`config.mk`:
```
export PLATFORM = asap7
export DESIGN_NAME = fetch_ctrl
export DESIGN_NICKNAME = d
export VERILOG_FILES = /design/src/rtl/fetch_ctrl.sv
export SDC_FILE = /design/constraint.sdc
export NUM_CORES = 1
export LEC_CHECK = 0
export ABC_AREA = 0
export BUFFER_PORTS_ARGS = -buffer_cell BUFx4_ASAP7_75t_R
export CAP_MARGIN = 20
export CORE_MARGIN = 1
export CORE_UTILIZATION = 35
export CORNER = TC
export CTS_BUF_LIST = BUFx8_ASAP7_75t_R
export DETAILED_ROUTE_END_ITERATION = 8
export PLACE_DENSITY = 0.5
export SYNTH_ARGS = -nofsm -noshare
export SYNTH_HDL_FRONTEND = slang
export SYNTH_SLANG_ARGS = --single-unit
```
`constraint.sdc`:
```
# times in ps, capacitances in fF
create_clock -name clk -period 385 [get_ports clk]
set_input_delay 0 -clock clk [delete_from_list [all_inputs] [get_ports clk]]
set_output_delay 0 -clock clk [all_outputs]
set_load 1 [all_outputs]
```
`src/rtl/fetch_ctrl.sv`:
```
// fetch_ctrl: instruction-fetch sequencer for a 2-cycle BRAM with a PC-tagged output FIFO.
module fetch_ctrl #(
  parameter int PC_WIDTH = 16,
  parameter int INST_WIDTH = 32,
  parameter logic [PC_WIDTH-1:0] RESET_PC = '0,
  parameter int PC_STEP = 4,
  parameter int FIFO_DEPTH = 4
) (
  input  logic                  clk,
  input  logic                  rst_n,
  input  logic                  halt_i,
  input  logic                  redirect_i,
  input  logic [PC_WIDTH-1:0]   redirect_pc_i,
  output logic [PC_WIDTH-1:0]   bram_addr_o,
  output logic                  bram_en_o,
  input  logic [INST_WIDTH-1:0] bram_dout_i,
  output logic                  inst_valid_o,
  output logic [PC_WIDTH-1:0]   inst_pc_o,
  output logic [INST_WIDTH-1:0] inst_o,
  input  logic                  inst_ready_i,
  output logic                  busy_o
);
  localparam int AW = FIFO_DEPTH > 1 ? $clog2(FIFO_DEPTH) : 1;
  localparam int OW = $clog2(FIFO_DEPTH + 1);
  localparam int CW = $clog2(FIFO_DEPTH + 3);
  logic [PC_WIDTH-1:0] pc_q, pc_d, pc1_q, pc2_q;
  logic v1_q, v2_q;
  logic [AW-1:0] wr_q, wr_d, rd_q, rd_d;
  logic [OW-1:0] occ_q, occ_d;
  logic [CW-1:0] cnt;
  logic push, pop;
  logic [PC_WIDTH-1:0] fpc_q [FIFO_DEPTH];
  logic [INST_WIDTH-1:0] finst_q [FIFO_DEPTH];
  function automatic logic [AW-1:0] nxt(input logic [AW-1:0] p);
    return (p == AW'(FIFO_DEPTH - 1)) ? '0 : p + AW'(1);
  endfunction
  // Credits cover every word in flight or buffered, so the FIFO can never overflow.
  assign cnt = CW'(v1_q) + CW'(v2_q) + CW'(occ_q);
  assign bram_en_o = rst_n & ~redirect_i & ~halt_i & (cnt < CW'(FIFO_DEPTH));
  assign bram_addr_o = pc_q;
  assign inst_valid_o = occ_q != '0;
  assign inst_pc_o = inst_valid_o ? fpc_q[rd_q] : '0;
  assign inst_o = inst_valid_o ? finst_q[rd_q] : '0;
  assign busy_o = v1_q | v2_q | inst_valid_o;
  assign push = v2_q & ~redirect_i;
  assign pop = inst_valid_o & inst_ready_i & ~redirect_i;
  always_comb begin
    pc_d = redirect_i ? redirect_pc_i : bram_en_o ? pc_q + PC_WIDTH'(PC_STEP) : pc_q;
    wr_d = redirect_i ? '0 : push ? nxt(wr_q) : wr_q;
    rd_d = redirect_i ? '0 : pop ? nxt(rd_q) : rd_q;
    occ_d = redirect_i ? '0 : occ_q + OW'(push) - OW'(pop);
  end
  always_ff @(posedge clk or negedge rst_n) begin
    if (!rst_n) begin
      pc_q <= RESET_PC;
      pc1_q <= '0;
      pc2_q <= '0;
      v1_q <= 1'b0;
      v2_q <= 1'b0;
      wr_q <= '0;
      rd_q <= '0;
      occ_q <= '0;
    end else begin
      pc_q <= pc_d;
      pc1_q <= pc_q;
      pc2_q <= pc1_q;
      v1_q <= bram_en_o;
      v2_q <= v1_q & ~redirect_i;
      wr_q <= wr_d;
      rd_q <= rd_d;
      occ_q <= occ_d;
    end
  end
  always_ff @(posedge clk) begin
    if (push) begin
      fpc_q[wr_q] <= pc2_q;
      finst_q[wr_q] <= bram_dout_i;
    end
  end
endmodule
```
# == Word-level counts from Yosys, hierarchy flattened ==
# Memories as Yosys holds them, arrays and structs flattened.
# Cells that the tools add are included.
# Widths: inputs -> output; s select.
# word_totals
in_bits,53
n_memories,2
output_inout_bits,67
romBits,0
mem_bits_rw,192
wordCells,48
ff_bits,57
latchBits,0
# classes
multipliers,0
n_bitwise,11
n_reduce_logical,4
div_mod_pow,0
muxes,13
n_eq_ne,2
n_shift,0
order_cmp,1
addsub,7
# mem_list
name,words,word_bits,rd,rd_clocked_by_memory_dff,wr,line,text
finst_q,4,32,1,0,1,33,logic [INST_WIDTH-1:0] finst_q [FIFO_DEPTH];
fpc_q,4,16,1,0,1,32,logic [PC_WIDTH-1:0] fpc_q [FIFO_DEPTH];
# ops
op,n
$mux 16,3
$mux 32,1
$add 16x3->16 const B,1
$mux 2,6
$and 1x1->1,7
$reduce_bool 2->1,3
$add 2x1->2 const B,2
$eq 2x2->1 const B,2
$add 2x3->3,1
$add 3x1->3,1
$lt 3x3->1 const B,1
$mux 3,1
$reduce_bool 3->1,1
$sub 3x1->3,1
$add 1x1->2,1
$mux 1,2
$not 1->1,2
$or 1x1->1,2

# == Depth between registers and ports, before layout ==
# Gate-level depths: netlist of run 1.
# logic_depth
word_depth,6
mapped_depth,9
ltp_nobuf,8

# == Worst setup path after synthesis of run 1 ==
# OpenSTA, ideal clock, no wires.
# synth_path
path_type,flip-flop to flip-flop
start,register occ_q[2]
end,register occ_q[2]
setup_ps,18.8
path_buffers,0
slack_ps,61.8
arrival_time_ps,304.4
t_required_ps,366.2
path_stages_with_launch,9
cell_sequence,DFFASRHQNx1 NAND3x1 NAND2x1 XNOR2x2 OR3x1 FAx1 XOR2x2 XNOR2x2 AND2x2
# synth_between
elab_chain_cells,5
word_cells_on_any_way,6
# synth_lines
item,line,text
start: declaration,29,"logic [OW-1:0] occ_q, occ_d;"
start signal: assignment,62,occ_q <= '0;
start signal: assignment,71,occ_q <= occ_d;
"parallel branches: the longest is 3 deep, another holds $add 3x1->3",n/a,
$sub 3x1->3 (*),51,occ_d = redirect_i ? '0 : occ_q + OW'(push) - OW'(pop);
$mux 3 (*),51,
via occ_d[2],29,
# Mark *: on every way through the listed nets, which the timed path passes.
# A chain may end at the register's enable or synchronous reset.

# == Worst setup path in the final report of run 1 ==
# layout_path
start,register v2_q
end,output port bram_en_o
# layout_between
elab_chain_cells,4
# layout_lines
item,line,text
start: declaration,27,"logic v1_q, v2_q;"
start signal: assignment,68,v2_q <= v1_q & ~redirect_i;
$add 1x1->2,38,assign cnt = CW'(v1_q) + CW'(v2_q) + CW'(occ_q);
$add 2x3->3,38,
$lt 3x3->1,39,assign bram_en_o = rst_n & ~redirect_i & ~halt_i & (cnt < CW'(FIFO_DEPTH));
$and 1x1->1,39,
end: declaration,15,"output logic bram_en_o,"
# No other way between the ends.

==> results of run 1 <==
## cell usage in the layout (no fill, tap or decap)
cell type,instances
NOR2x1_ASAP7_75t_R,73
OR4x1_ASAP7_75t_R,7
NOR3x1_ASAP7_75t_R,1
OA21x2_ASAP7_75t_R,84
AND2x2_ASAP7_75t_R,107
AND5x1_ASAP7_75t_R,2
BUFx4_ASAP7_75t_R,120
AOI21x1_ASAP7_75t_R,40
OR3x1_ASAP7_75t_R,8
OAI21x1_ASAP7_75t_R,1
NAND2x1_ASAP7_75t_R,134
BUFx2_ASAP7_75t_R,205
DFFASRHQNx1_ASAP7_75t_R,57
AO221x1_ASAP7_75t_R,3
DFFHQNx1_ASAP7_75t_R,192
BUFx24_ASAP7_75t_R,1
XNOR2x1_ASAP7_75t_R,1
AND3x1_ASAP7_75t_R,8
OA211x2_ASAP7_75t_R,101
TIEHIx1_ASAP7_75t_R,57
OR2x2_ASAP7_75t_R,2
AOI211x1_ASAP7_75t_R,1
INVx3_ASAP7_75t_R,3
OR5x1_ASAP7_75t_R,2
BUFx10_ASAP7_75t_R,2
INVx2_ASAP7_75t_R,2
FAx1_ASAP7_75t_R,1
AO21x1_ASAP7_75t_R,136
XOR2x2_ASAP7_75t_R,2
AO32x1_ASAP7_75t_R,8
MAJx2_ASAP7_75t_R,1
NAND3x1_ASAP7_75t_R,1
BUFx8_ASAP7_75t_R,36
AND4x1_ASAP7_75t_R,1
XNOR2x2_ASAP7_75t_R,5
BUFx3_ASAP7_75t_R,13
INVx1_ASAP7_75t_R,152
BUFx6f_ASAP7_75t_R,3
## metal layers
layer  track usage  vias up  wire length [µm]
M1               -     4589                 -
M2          0.1840     6140              1512
M3          0.1557      363              1675
M4         0.02300      100               217
M5         0.01843        0               107
M6               0        0                 0
M7               0        -                 0
## cells by family after synthesis
family | synth area share
and+or+nand+nor | 0.1903
xor gates and xnor gates | 0.008059
adders and majority gates | 0.002083
other | 0.0002716
AOI/OAI and AO/OA | 0.2396
buffers and inverters | 0.07778
DFF | 0.4819
## through the flow
step	power [mW]	std cells	setup slack (ps)	hold slack (ps)	utilization
after global placement	1.868	1472	58.17	35.66	0.3865
after detailed placement	1.867	1472	57.17	35.68	0.3865
final	2.476	1731	24.98	4.422	0.4351
after floorplan	1.578	1263	61.80	-21.16	-
after global routing	2.580	1731	6.303	0.4273	0.4351
after CTS	2.509	1728	12.42	0.1099	0.4346
## worst reg2reg max path, stage delays in order, from the launching register on
cell and delay [ps]:
DFFASRHQNx1_ASAP7_75t_R 100, MAJx2_ASAP7_75t_R 52, OA21x2_ASAP7_75t_R 31, OA211x2_ASAP7_75t_R 54
AO32x1_ASAP7_75t_R 41, BUFx2_ASAP7_75t_R 20, AO21x1_ASAP7_75t_R 21, BUFx2_ASAP7_75t_R 18
## flip-flops by register name (all words and copies together) (netlist names), 2 cells and up
name and cells:
fpc_q 64, rd_q 2, bram_addr_o 16, occ_q 3
wr_q 2, pc1_q 16, finst_q 128, pc2_q 16
## what timing repair did
action,CTS,global route
hold buffers,202,3
hold endpoints to repair,209,3
resized for setup,0,1
endpoints found under the setup margin,0,13
## path summary, 6_finish.rpt
| kind | endpoint | slack [ps] | cells after the start |
|---|---|---|---|
| min in group asynchronous | bram_addr_o[2] | 7 | 4 |
| min reg2reg | pc2_q[3] | 46 | 1 |
| max in group asynchronous | pc1_q[9] | 337 | 4 |
| max reg2reg | bram_addr_o[9] | 46 | 7 |
| min | finst_q[2][22] | 4 | 5 |
| max | bram_en_o | 25 | 4 |
## power by group through the flow
stage	Sequential [mW]	Clock [mW]	Combinational, mW
floorplan	0.965	0	0.613
global placement	0.975	0	0.893
detailed placement	0.976	0	0.891
CTS	0.955	0.618	0.936
global route	0.960	0.646	0.974
finish	0.954	0.603	0.919
## final cells by class
| type | instances | area (µm²) | share of cell area |
|---|---|---|---|
| repair buffers | 344 | 29.61 | 0.1492 |
| multi-input cells | 730 | 70.86 | 0.3571 |
| flip-flops and latches | 249 | 77.59 | 0.3910 |
| clock inverters | 18 | 0.8894 | 0.004482 |
| inverters | 139 | 6.094 | 0.03071 |
| tie cells | 57 | 2.493 | 0.01256 |
| clock buffers | 36 | 6.299 | 0.03174 |
| well taps | 158 | 4.607 | 0.02322 |
==> out/results.txt, run 1 <==
Outcome -> completed
Count of cell types in the netlist -> 32
Most frequent cell after synthesis -> DFFHQNx1_ASAP7_75t_R
Number of I/O pins -> 120
Post-synthesis cell count -> 1207
Hold Vio Cnt, Final -> 0
Share of flip-flops with an asynchronous set or reset after synthesis -> 0.2289
Wire length of the first global-routing pass -> 5.552 mm
Clock Sink Count -> 249
Worst path bufs/invs -> 1
Fraction of final layout cells sized beyond drive strength 1 -> 0.4367
Horiz. Die Dim -> 23.45 µm
Worst setup path category -> reg -> out
Capturing element type of the critical path -> output port
Filler cell count -> 2372
Global routing usage summed across all routing layers -> 0.07796
CP Data Arrival Time -> 360 ps
CP peak stage delay -> 100 ps
Post-detailed-placement cell area -> 176.3 µm²
Clock transition at the registers of the reported paths -> 14 ps
Die outline area -> 549.9 µm²
CP Launch Point -> v2_q
Total vias in the final route -> 11190
CP Data Required Time -> 385 ps
Max-slew violation total from the final report -> 0
Worst min-delay path class -> in -> reg
Total Negative Setup Slacks -> 0 ps
Leak Pwr -> 185.4 nW
Average vias per placed instance -> 6.466
Power per standard cell area -> 12480 nW/µm²
Setup repair after global routing missed its margin -> no
Growth of design area from synthesis to finish -> 23.24%
Max-cap check violation count -> 0
HPWL after detailed placement -> 2.013 mm
Detailed-route wire length per cell -> 2.028 µm
Setup Viol. Count Final -> 0
Core area -> 456.1 µm²
Int Pwr -> 1.753 mW
Placement Rows -> 79
Antenna diode count -> 0
CP Max Fanout -> 15
Pin count of the biggest net entering global routing -> 101
Clock insertion delay at the later pin of the skew report -> 82 ps
Proportion of netlist area held by the largest area contributor -> 0.3477
Worst-case headroom to the max-slew limit -> 0.4653
Total number of H-tree levels -> 2
Number of global-route vias before repair -> 10680
Number of warning messages in the yosys log -> 1
Share of total power in the clock network -> 0.243
Critical-path cell list -> MAJx2 > OA21x2 > OA211x2 > BUFx4
Starting density of the core -> 0.3530
Net switching power of the design -> 722.8 µW
Worst Hold Launch -> bram_dout_i[22]
DRC errors left -> 0
Cell types occupying the most area after synthesis -> DFFHQNx1_ASAP7_75t_R (35%), DFFASRHQNx1_ASAP7_75t_R (13%), AO21x1_ASAP7_75t_R (7.4%), OA211x2_ASAP7_75t_R (7.3%), NAND2x1_ASAP7_75t_R (7.3%)
Upper clock frequency limit -> 2778 MHz
Post-CTS Setup Bufs -> 0
Portion of the clock cycle consumed by the worst path in the final layout -> 0.9351
Remaining Overflow, GRT -> 0
Fraction of power spent switching nets -> 0.2919
Post-route minimum period -> 360.0 ps
Top FF cell, synth -> DFFHQNx1_ASAP7_75t_R
Area of the mapped netlist -> 161.0 µm²
Total wire length -> 3.511 mm
Worst setup SP type -> register
Number of flip-flops and latches in the synthesized netlist -> 249
DRC violation total after the first TritonRoute iteration -> 267
Actual slew at the worst max-slew pin -> 171.1 ps
Peak supply drop -> 4.047 mV
Launch instance of the worst register-to-register path -> v2_q
Number of buffers inserted during clock tree synthesis -> 34
CTS max path bufs -> 3
Die Ht -> 23.45 µm
Fraction of the yosys area taken by sequential cells -> 0.4819
Commonest cells in the synthesized netlist -> DFFHQNx1_ASAP7_75t_R (192), INVx1_ASAP7_75t_R (138), AO21x1_ASAP7_75t_R (136)
Gate power share -> 0.371
Avg Inst Size Synth -> 0.1334 µm²
Sequential group share of total power -> 0.385
CP delay by family, top -> flip-flops
Count of input and output buffers -> 119
Cell taking the most area after synthesis -> DFFHQNx1_ASAP7_75t_R
Clock skew after layout -> 4.635 ps
Max stage delay cell, worst path -> DFFASRHQNx1_ASAP7_75t_R
Buffer type at the clock tree root -> BUFx8_ASAP7_75t_R
GP Congestion -> 0.5183
NumNets Final -> 1609
TritonCTS clock tree -> done
Number of routed nets with antenna violations -> 0
Post-route design area -> 198.4 µm²
Number of iterations in the first detailed-routing pass -> 4
Note: power is estimated with default switching activity, not from simulation.
==> inputs of run 2 (changes only) <==
--- a/config.mk
+++ b/config.mk
@@ -11,9 +11,8 @@
 export CORE_MARGIN = 1
 export CORE_UTILIZATION = 35
 export CORNER = TC
-export CTS_BUF_LIST = BUFx8_ASAP7_75t_R
+export CTS_BUF_LIST = BUFx4_ASAP7_75t_R
 export DETAILED_ROUTE_END_ITERATION = 8
-export PLACE_DENSITY = 0.5
 export SYNTH_ARGS = -nofsm -noshare
 export SYNTH_HDL_FRONTEND = slang
 export SYNTH_SLANG_ARGS = --single-unit
==> constraint.sdc (replaced) <==
# times in ps, capacitances in fF
create_clock -name clk -period 385 [get_ports clk]
set_input_delay 57.75 -clock clk [delete_from_list [all_inputs] [get_ports clk]]
set_output_delay 57.75 -clock clk [all_outputs]
set_load 1 [all_outputs]
==> run 2 against run 1 <==
  * The flow now finishes with violations (setup timing)
  * Global-route usage shrank 0.33 points
  * Clock skew grew 4.7 ps
  * Worst hold slack gained 3.2 ps
  * Fmax shrank 7.1%
  * First-iteration DRC count grew 3.4%
  * Combinational power grew 5.1%
  * Cell area shrank 2.4%
  * Critical path type unchanged
  * Highest routed layer unchanged
  * Routed wire length grew 0.54%
  * Setup slack lost 27 ps
==> out/results.txt, run 2 (synthesis results as in run 1) <==
Worst setup path endpoint -> inst_o[0]
CP delay by family, top -> buffers and inverters
Die outline area -> 549.9 µm²
Total design power -> 2.529 mW
Capture instance of the worst register-to-register path -> occ_q[2]
NumNets Final -> 1520
Worst path bufs/invs -> 3
Most common library cell in the layout ignoring fill and taps -> DFFHQNx1_ASAP7_75t_R
Worst-case headroom to the max-slew limit -> 0.3796
Die Ht -> 23.45 µm
Worst-case reg-to-reg path depth -> 9
Worst setup path category -> reg -> out
Remaining Overflow, GRT -> 0
Net switching power of the design -> 748.3 µW
Average vias per placed instance -> 6.629
Setup Viol. Count Final -> 17
TritonCTS clock tree -> done
Worst-case setup margin in the final layout -> -2.479 ps
Power per standard cell area -> 13060 nW/µm²
Max stage delay cell, worst path -> DFFASRHQNx1_ASAP7_75t_R
Fraction of power spent switching nets -> 0.2959
Number of iterations in the first detailed-routing pass -> 4
CTS max path bufs -> 3
Capturing element type of the critical path -> output port
Outcome -> finished, violations left
Number of global-route vias before repair -> 10080
CP Max Fanout -> 39
Portion of the clock cycle consumed by the worst path in the final layout -> 1.006
Violated checks -> setup timing
Leak Pwr -> 182.4 nW
Core area -> 456.1 µm²
Number of buffers inserted during clock tree synthesis -> 46
Setup repair after global routing missed its margin -> yes
Count of input and output buffers -> 119
DP Worst Slack -> 47.07 ps
Int Pwr -> 1.781 mW
Worst min-delay path class -> in -> async
HPWL after detailed placement -> 2.076 mm
Max-slew violation total from the final report -> 0
DRC errors left -> 0
Total wire length -> 3.530 mm
Actual slew at the worst max-slew pin -> 198.5 ps
Pin count of the biggest net entering global routing -> 77
CP peak stage delay -> 65 ps
Global routing usage summed across all routing layers -> 0.07464
Worst R2R Setup Slack -> 57 ps
Max-cap check violation count -> 0
Clock Sink Count -> 249
Upper clock frequency limit -> 2581 MHz
Wire length of the first global-routing pass -> 5.322 mm
Clock transition at the registers of the reported paths -> 19 ps
Largest register by flop count -> finst_q
Number of flip-flops in the largest register -> 128
Post-Route Hold Slack -> 7.597 ps
Horiz. Die Dim -> 23.45 µm
Starting density of the core -> 0.3530
Buffer type at the clock tree root -> BUFx4_ASAP7_75t_R
Gate power share -> 0.382
CP Data Required Time -> 327 ps
Launch instance of the worst register-to-register path -> occ_q[0]
Number of I/O pins -> 120
Share of total power in the clock network -> 0.243
Clock insertion delay at the later pin of the skew report -> 100 ps
Instance count on the critical path -> 5
Number of routed nets with antenna violations -> 0
Largest registers ranked by flip-flop count -> finst_q x128, fpc_q x64
Antenna diode count -> 0
Hold Vio Cnt, Final -> 0
Detailed-route wire length per cell -> 2.128 µm
Peak supply drop -> 5.204 mV
Post-route minimum period -> 387.5 ps
CP Data Arrival Time -> 330 ps
Total vias in the final route -> 11000
Total number of H-tree levels -> 2
Growth of design area from synthesis to finish -> 20.30%
Clock skew after layout -> 9.290 ps
Most used cells in the layout excluding fill and tap cells -> DFFHQNx1_ASAP7_75t_R (192), BUFx4_ASAP7_75t_R (188), INVx1_ASAP7_75t_R (139)
Placement Rows -> 79
Critical-path cell list -> BUFx6f > BUFx10 > OA211x2 > OA21x2 > BUFx4
Worst setup SP type -> register
Sequential group share of total power -> 0.375
Fraction of final layout cells sized beyond drive strength 1 -> 0.4211
GP Congestion -> 0.5116
DRC violation total after the first TritonRoute iteration -> 276
CP Launch Point -> rd_q[0]
run 2: cell type report:
cell class / count / area [µm²]
flip-flops and latches: 249 / 77.59
multi-input cells: 730 / 71.09
fillers: 2314 / 262.4
clock buffers: 69 / 7.042
clock inverters: 14 / 0.8311
well taps: 158 / 4.607
inverters: 139 / 6.109
repair buffers: 243 / 23.94
tie cells: 57 / 2.493
run 2: repair_timing:
| action | CTS | global route |
|---|---|---|
| hold buffers | 52 | 31 |
| endpoints found under the setup margin | 49 | 49 |
| endpoints found under the hold margin | 131 | 76 |
| setup buffers | 7 | 2 |
| gates resized for setup | 26 | 14 |
| cloned | 1 | 5 |
| pin swaps | 0 | 1 |
run 2: tightest hold or removal path, stage by stage:
cell and delay (ps):
BUFx2_ASAP7_75t_R 14, BUFx4_ASAP7_75t_R 25, BUFx2_ASAP7_75t_R 43
run 2: worst min-delay path by stage:
| stage | to | slack [ps] | cells past startpoint |
|---|---|---|---|
| 6_report | pc1_q[8] | 8 | 3 |
| 5_1_grt | finst_q[3][29] | -0.7 | 3 |
| 4_1_cts | finst_q[2][30] | 0.3 | 3 |
| 3_5_place_dp | pc2_q[1] | 47 | 1 |
| 3_3_place_gp | pc2_q[1] | 47 | 1 |
| 2_1_floorplan | bram_addr_o[0] | 37 | 0 |
run 2: power groups by stage:
stage | sequential [mW] | clock, mW | combinational, mW
CTS | 0.949 | 0.626 | 0.934
global placement | 0.976 | 0 | 0.880
finish | 0.949 | 0.614 | 0.966
detailed placement | 0.977 | 0 | 0.883
global route | 0.954 | 0.656 | 1.02
floorplan | 0.965 | 0 | 0.613
run 2: per-stage QoR:
step | TNS (ps) | utilization | area (µm²) | instances
floorplan | 0 | - | 163.5 | 1263
global placement | 0 | 0.3869 | 176.5 | 1478
detailed placement | 0 | 0.3869 | 176.5 | 1478
CTS | -182.3 | 0.4158 | 189.7 | 1621
global route | -680.3 | 0.4247 | 193.7 | 1659
finish | -20.42 | 0.4247 | 193.7 | 1659
run 2: per-layer routing:
metal  global-route usage  vias to the layer above  wire (µm)  share of wire
M7                      0                        -          0              0
M6                      0                        0          0              0
M5                0.01995                        0        114          0.032
M4                0.02252                      113        258          0.073
M3                 0.1431                      475       1643           0.47
M2                 0.1806                     5982       1513           0.43
M1                      -                     4428          -              -
==> inputs of run 3 (changes only) <==
--- a/config.mk
+++ b/config.mk
@@ -13,6 +13,7 @@
 export CORNER = TC
 export CTS_BUF_LIST = BUFx4_ASAP7_75t_R
 export DETAILED_ROUTE_END_ITERATION = 8
+export GPL_TIMING_DRIVEN = 0
 export SYNTH_ARGS = -nofsm -noshare
 export SYNTH_HDL_FRONTEND = slang
 export SYNTH_SLANG_ARGS = --single-unit
==> run 3 against run 2 <==
  * The flow still finishes with violations (setup timing)
  * Via count up 5.1%
  * Die area unchanged
  * Register-to-register slack worse by 16 ps
  * Critical path depth up 2
  * Global-route usage up 0.69 points
  * Total power up 7.1%
  * Sequential share of layout area down 1.6 points
  * Final cell count up 3.1%
==> out/results.txt, run 3 (synthesis results as in run 1) <==
CP Max Fanout -> 7
CP delay by family, top -> buffers and inverters
Post-route minimum period -> 388.6 ps
Worst min-delay path class -> in -> reg
Max stage delay cell, worst path -> DFFASRHQNx1_ASAP7_75t_R
Worst setup path category -> reg -> out
Starting density of the core -> 0.3530
Worst path bufs/invs -> 4
Wire length of the first global-routing pass -> 5.762 mm
TritonCTS clock tree -> done
Worst-case headroom to the max-slew limit -> 0.4696
Peak supply drop -> 4.710 mV
DRC errors left -> 0
Clock transition at the registers of the reported paths -> 18 ps
Total vias in the final route -> 11560
Post-Route Hold Slack -> 8.070 ps
Total number of H-tree levels -> 2
Average vias per placed instance -> 6.759
Post-route non-filler standard cell count -> 1711
Number of buffers inserted during clock tree synthesis -> 45
Total wire length -> 3.778 mm
M2 routed wirelength after detailed routing -> 1.587 mm
Number of routed nets with antenna violations -> 0
Setup repair after global routing missed its margin -> yes
GP Congestion -> 0.5331
Portion of the clock cycle consumed by the worst path in the final layout -> 1.009
Fraction of final layout cells sized beyond drive strength 1 -> 0.4398
NumNets Final -> 1580
Number of flip-flops in the largest register -> 128
M3 WL -> 1.802 mm
Total design power -> 2.710 mW
Top sig layer -> M5
Count of input and output buffers -> 118
HPWL after detailed placement -> 2.565 mm
CP peak stage delay -> 63 ps
Actual slew at the worst max-slew pin -> 169.7 ps
Remaining Overflow, GRT -> 0
Worst setup SP type -> register
CP Data Required Time -> 327 ps
Detailed-route wire length per cell -> 2.208 µm
Total M4 wirelength after detailed routing -> 276 µm
Buffer type at the clock tree root -> BUFx4_ASAP7_75t_R
Number of I/O pins -> 120
Most common library cell in the layout ignoring fill and taps -> DFFHQNx1_ASAP7_75t_R
Power per standard cell area -> 13450 nW/µm²
Max-slew violation total from the final report -> 0
Capturing element type of the critical path -> output port
Clock Sink Count -> 249
Placement Rows -> 79
Clock insertion delay at the later pin of the skew report -> 100 ps
Growth of design area from synthesis to finish -> 25.14%
Number of global-route vias before repair -> 10730
Leak Pwr -> 200.4 nW
CTS max path bufs -> 3
Total Negative Setup Slacks -> -54.57 ps
Worst-case setup margin in the final layout -> -3.615 ps
Horiz. Die Dim -> 23.45 µm
Die Ht -> 23.45 µm
Placed cell count -> 1539
Critical-path cell list -> BUFx6f > BUFx6f > BUFx12f > NAND2x1 > OA211x2 > OA21x2 > BUFx6f
Global routing usage summed across all routing layers -> 0.08149
Setup Viol. Count Final -> 29
Filler cell count -> 2303
Dominant cell type by count on the critical path -> BUFx6f_ASAP7_75t_R
Violated checks -> setup timing
Number of iterations in the first detailed-routing pass -> 3
Die outline area -> 549.9 µm²
Upper clock frequency limit -> 2573 MHz
Largest registers ranked by flip-flop count -> finst_q x128, fpc_q x64
Most used cells in the layout excluding fill and tap cells -> DFFHQNx1_ASAP7_75t_R (192), BUFx4_ASAP7_75t_R (139), INVx1_ASAP7_75t_R (137)
CP Data Arrival Time -> 331 ps
Core area -> 456.1 µm²
Largest register by flop count -> finst_q
Max-cap check violation count -> 0
Pin count of the biggest net entering global routing -> 38
DRC violation total after the first TritonRoute iteration -> 194
Antenna diode count -> 0
Outcome -> finished, violations left
Worst R2R Setup Slack -> 41 ps
Clock skew after layout -> 8.301 ps
Hold Vio Cnt, Final -> 0
## run 3: worst min-delay path, delay by kind of cell
family                 cells  cell delay [ps]
buffers and inverters      2               41
AOI/OAI and AO/OA          1               21
## run 3: cell type report
class	instances	area (µm²)	area share
plain buffers	87	9.652	0.04790
clock buffers	70	7.144	0.03545
clock inverters	4	0.3353	0.001664
inverters	139	6.109	0.03032
multi-input cells	730	70.99	0.3523
flip-flops and latches	249	77.59	0.3851
well taps	158	4.607	0.02286
tie cells	57	2.493	0.01237
repair buffers	217	22.58	0.1121
## run 3: final timing paths
kind | startpoint | end | cells past startpoint
setup / recovery | rd_q[0] | inst_pc_o[2] | 7
hold / removal | bram_dout_i[8] | finst_q[0][8] | 3
setup reg to reg | occ_q[1] | occ_q[2] | 9
hold reg to reg | pc1_q[9] | pc2_q[9] | 1
max in group asynchronous | rst_n | bram_addr_o[7] | 5
min in group asynchronous | rst_n | bram_addr_o[12] | 4
## run 3: where the power goes
group	switching (mW)	internal, mW	total, mW
clock	0.280	0.325	0.605
combinational	0.450	0.708	1.16
sequential	0.0712	0.875	0.946
total	0.801	1.91	2.71
## run 3: stage by stage
step / util / instance area (µm²) / setup slack (ps)
after floorplan: - / 163.5 / 61.80
after global placement: 0.3949 / 180.1 / 31.92
after detailed placement: 0.3949 / 180.1 / 29.47
after CTS: 0.4339 / 197.9 / -11.10
after global routing: 0.4418 / 201.5 / -16.76
final: 0.4418 / 201.5 / -3.615
## run 3: timing repair
action,4_1_cts,5_1_grt
resized for setup,186,31
hold endpoints to repair,169,54
hold buffers,52,26
pin swaps,55,19
setup buffers,9,4
endpoints found under the setup margin,50,50
gates cloned,5,3
## run 3: metal layers
layer,global-route usage,vias up
M1,-,4540
M2,0.1944,6364
M3,0.1622,541
M4,0.02001,119
M5,0.02168,0
M6,0,0
M7,0,-
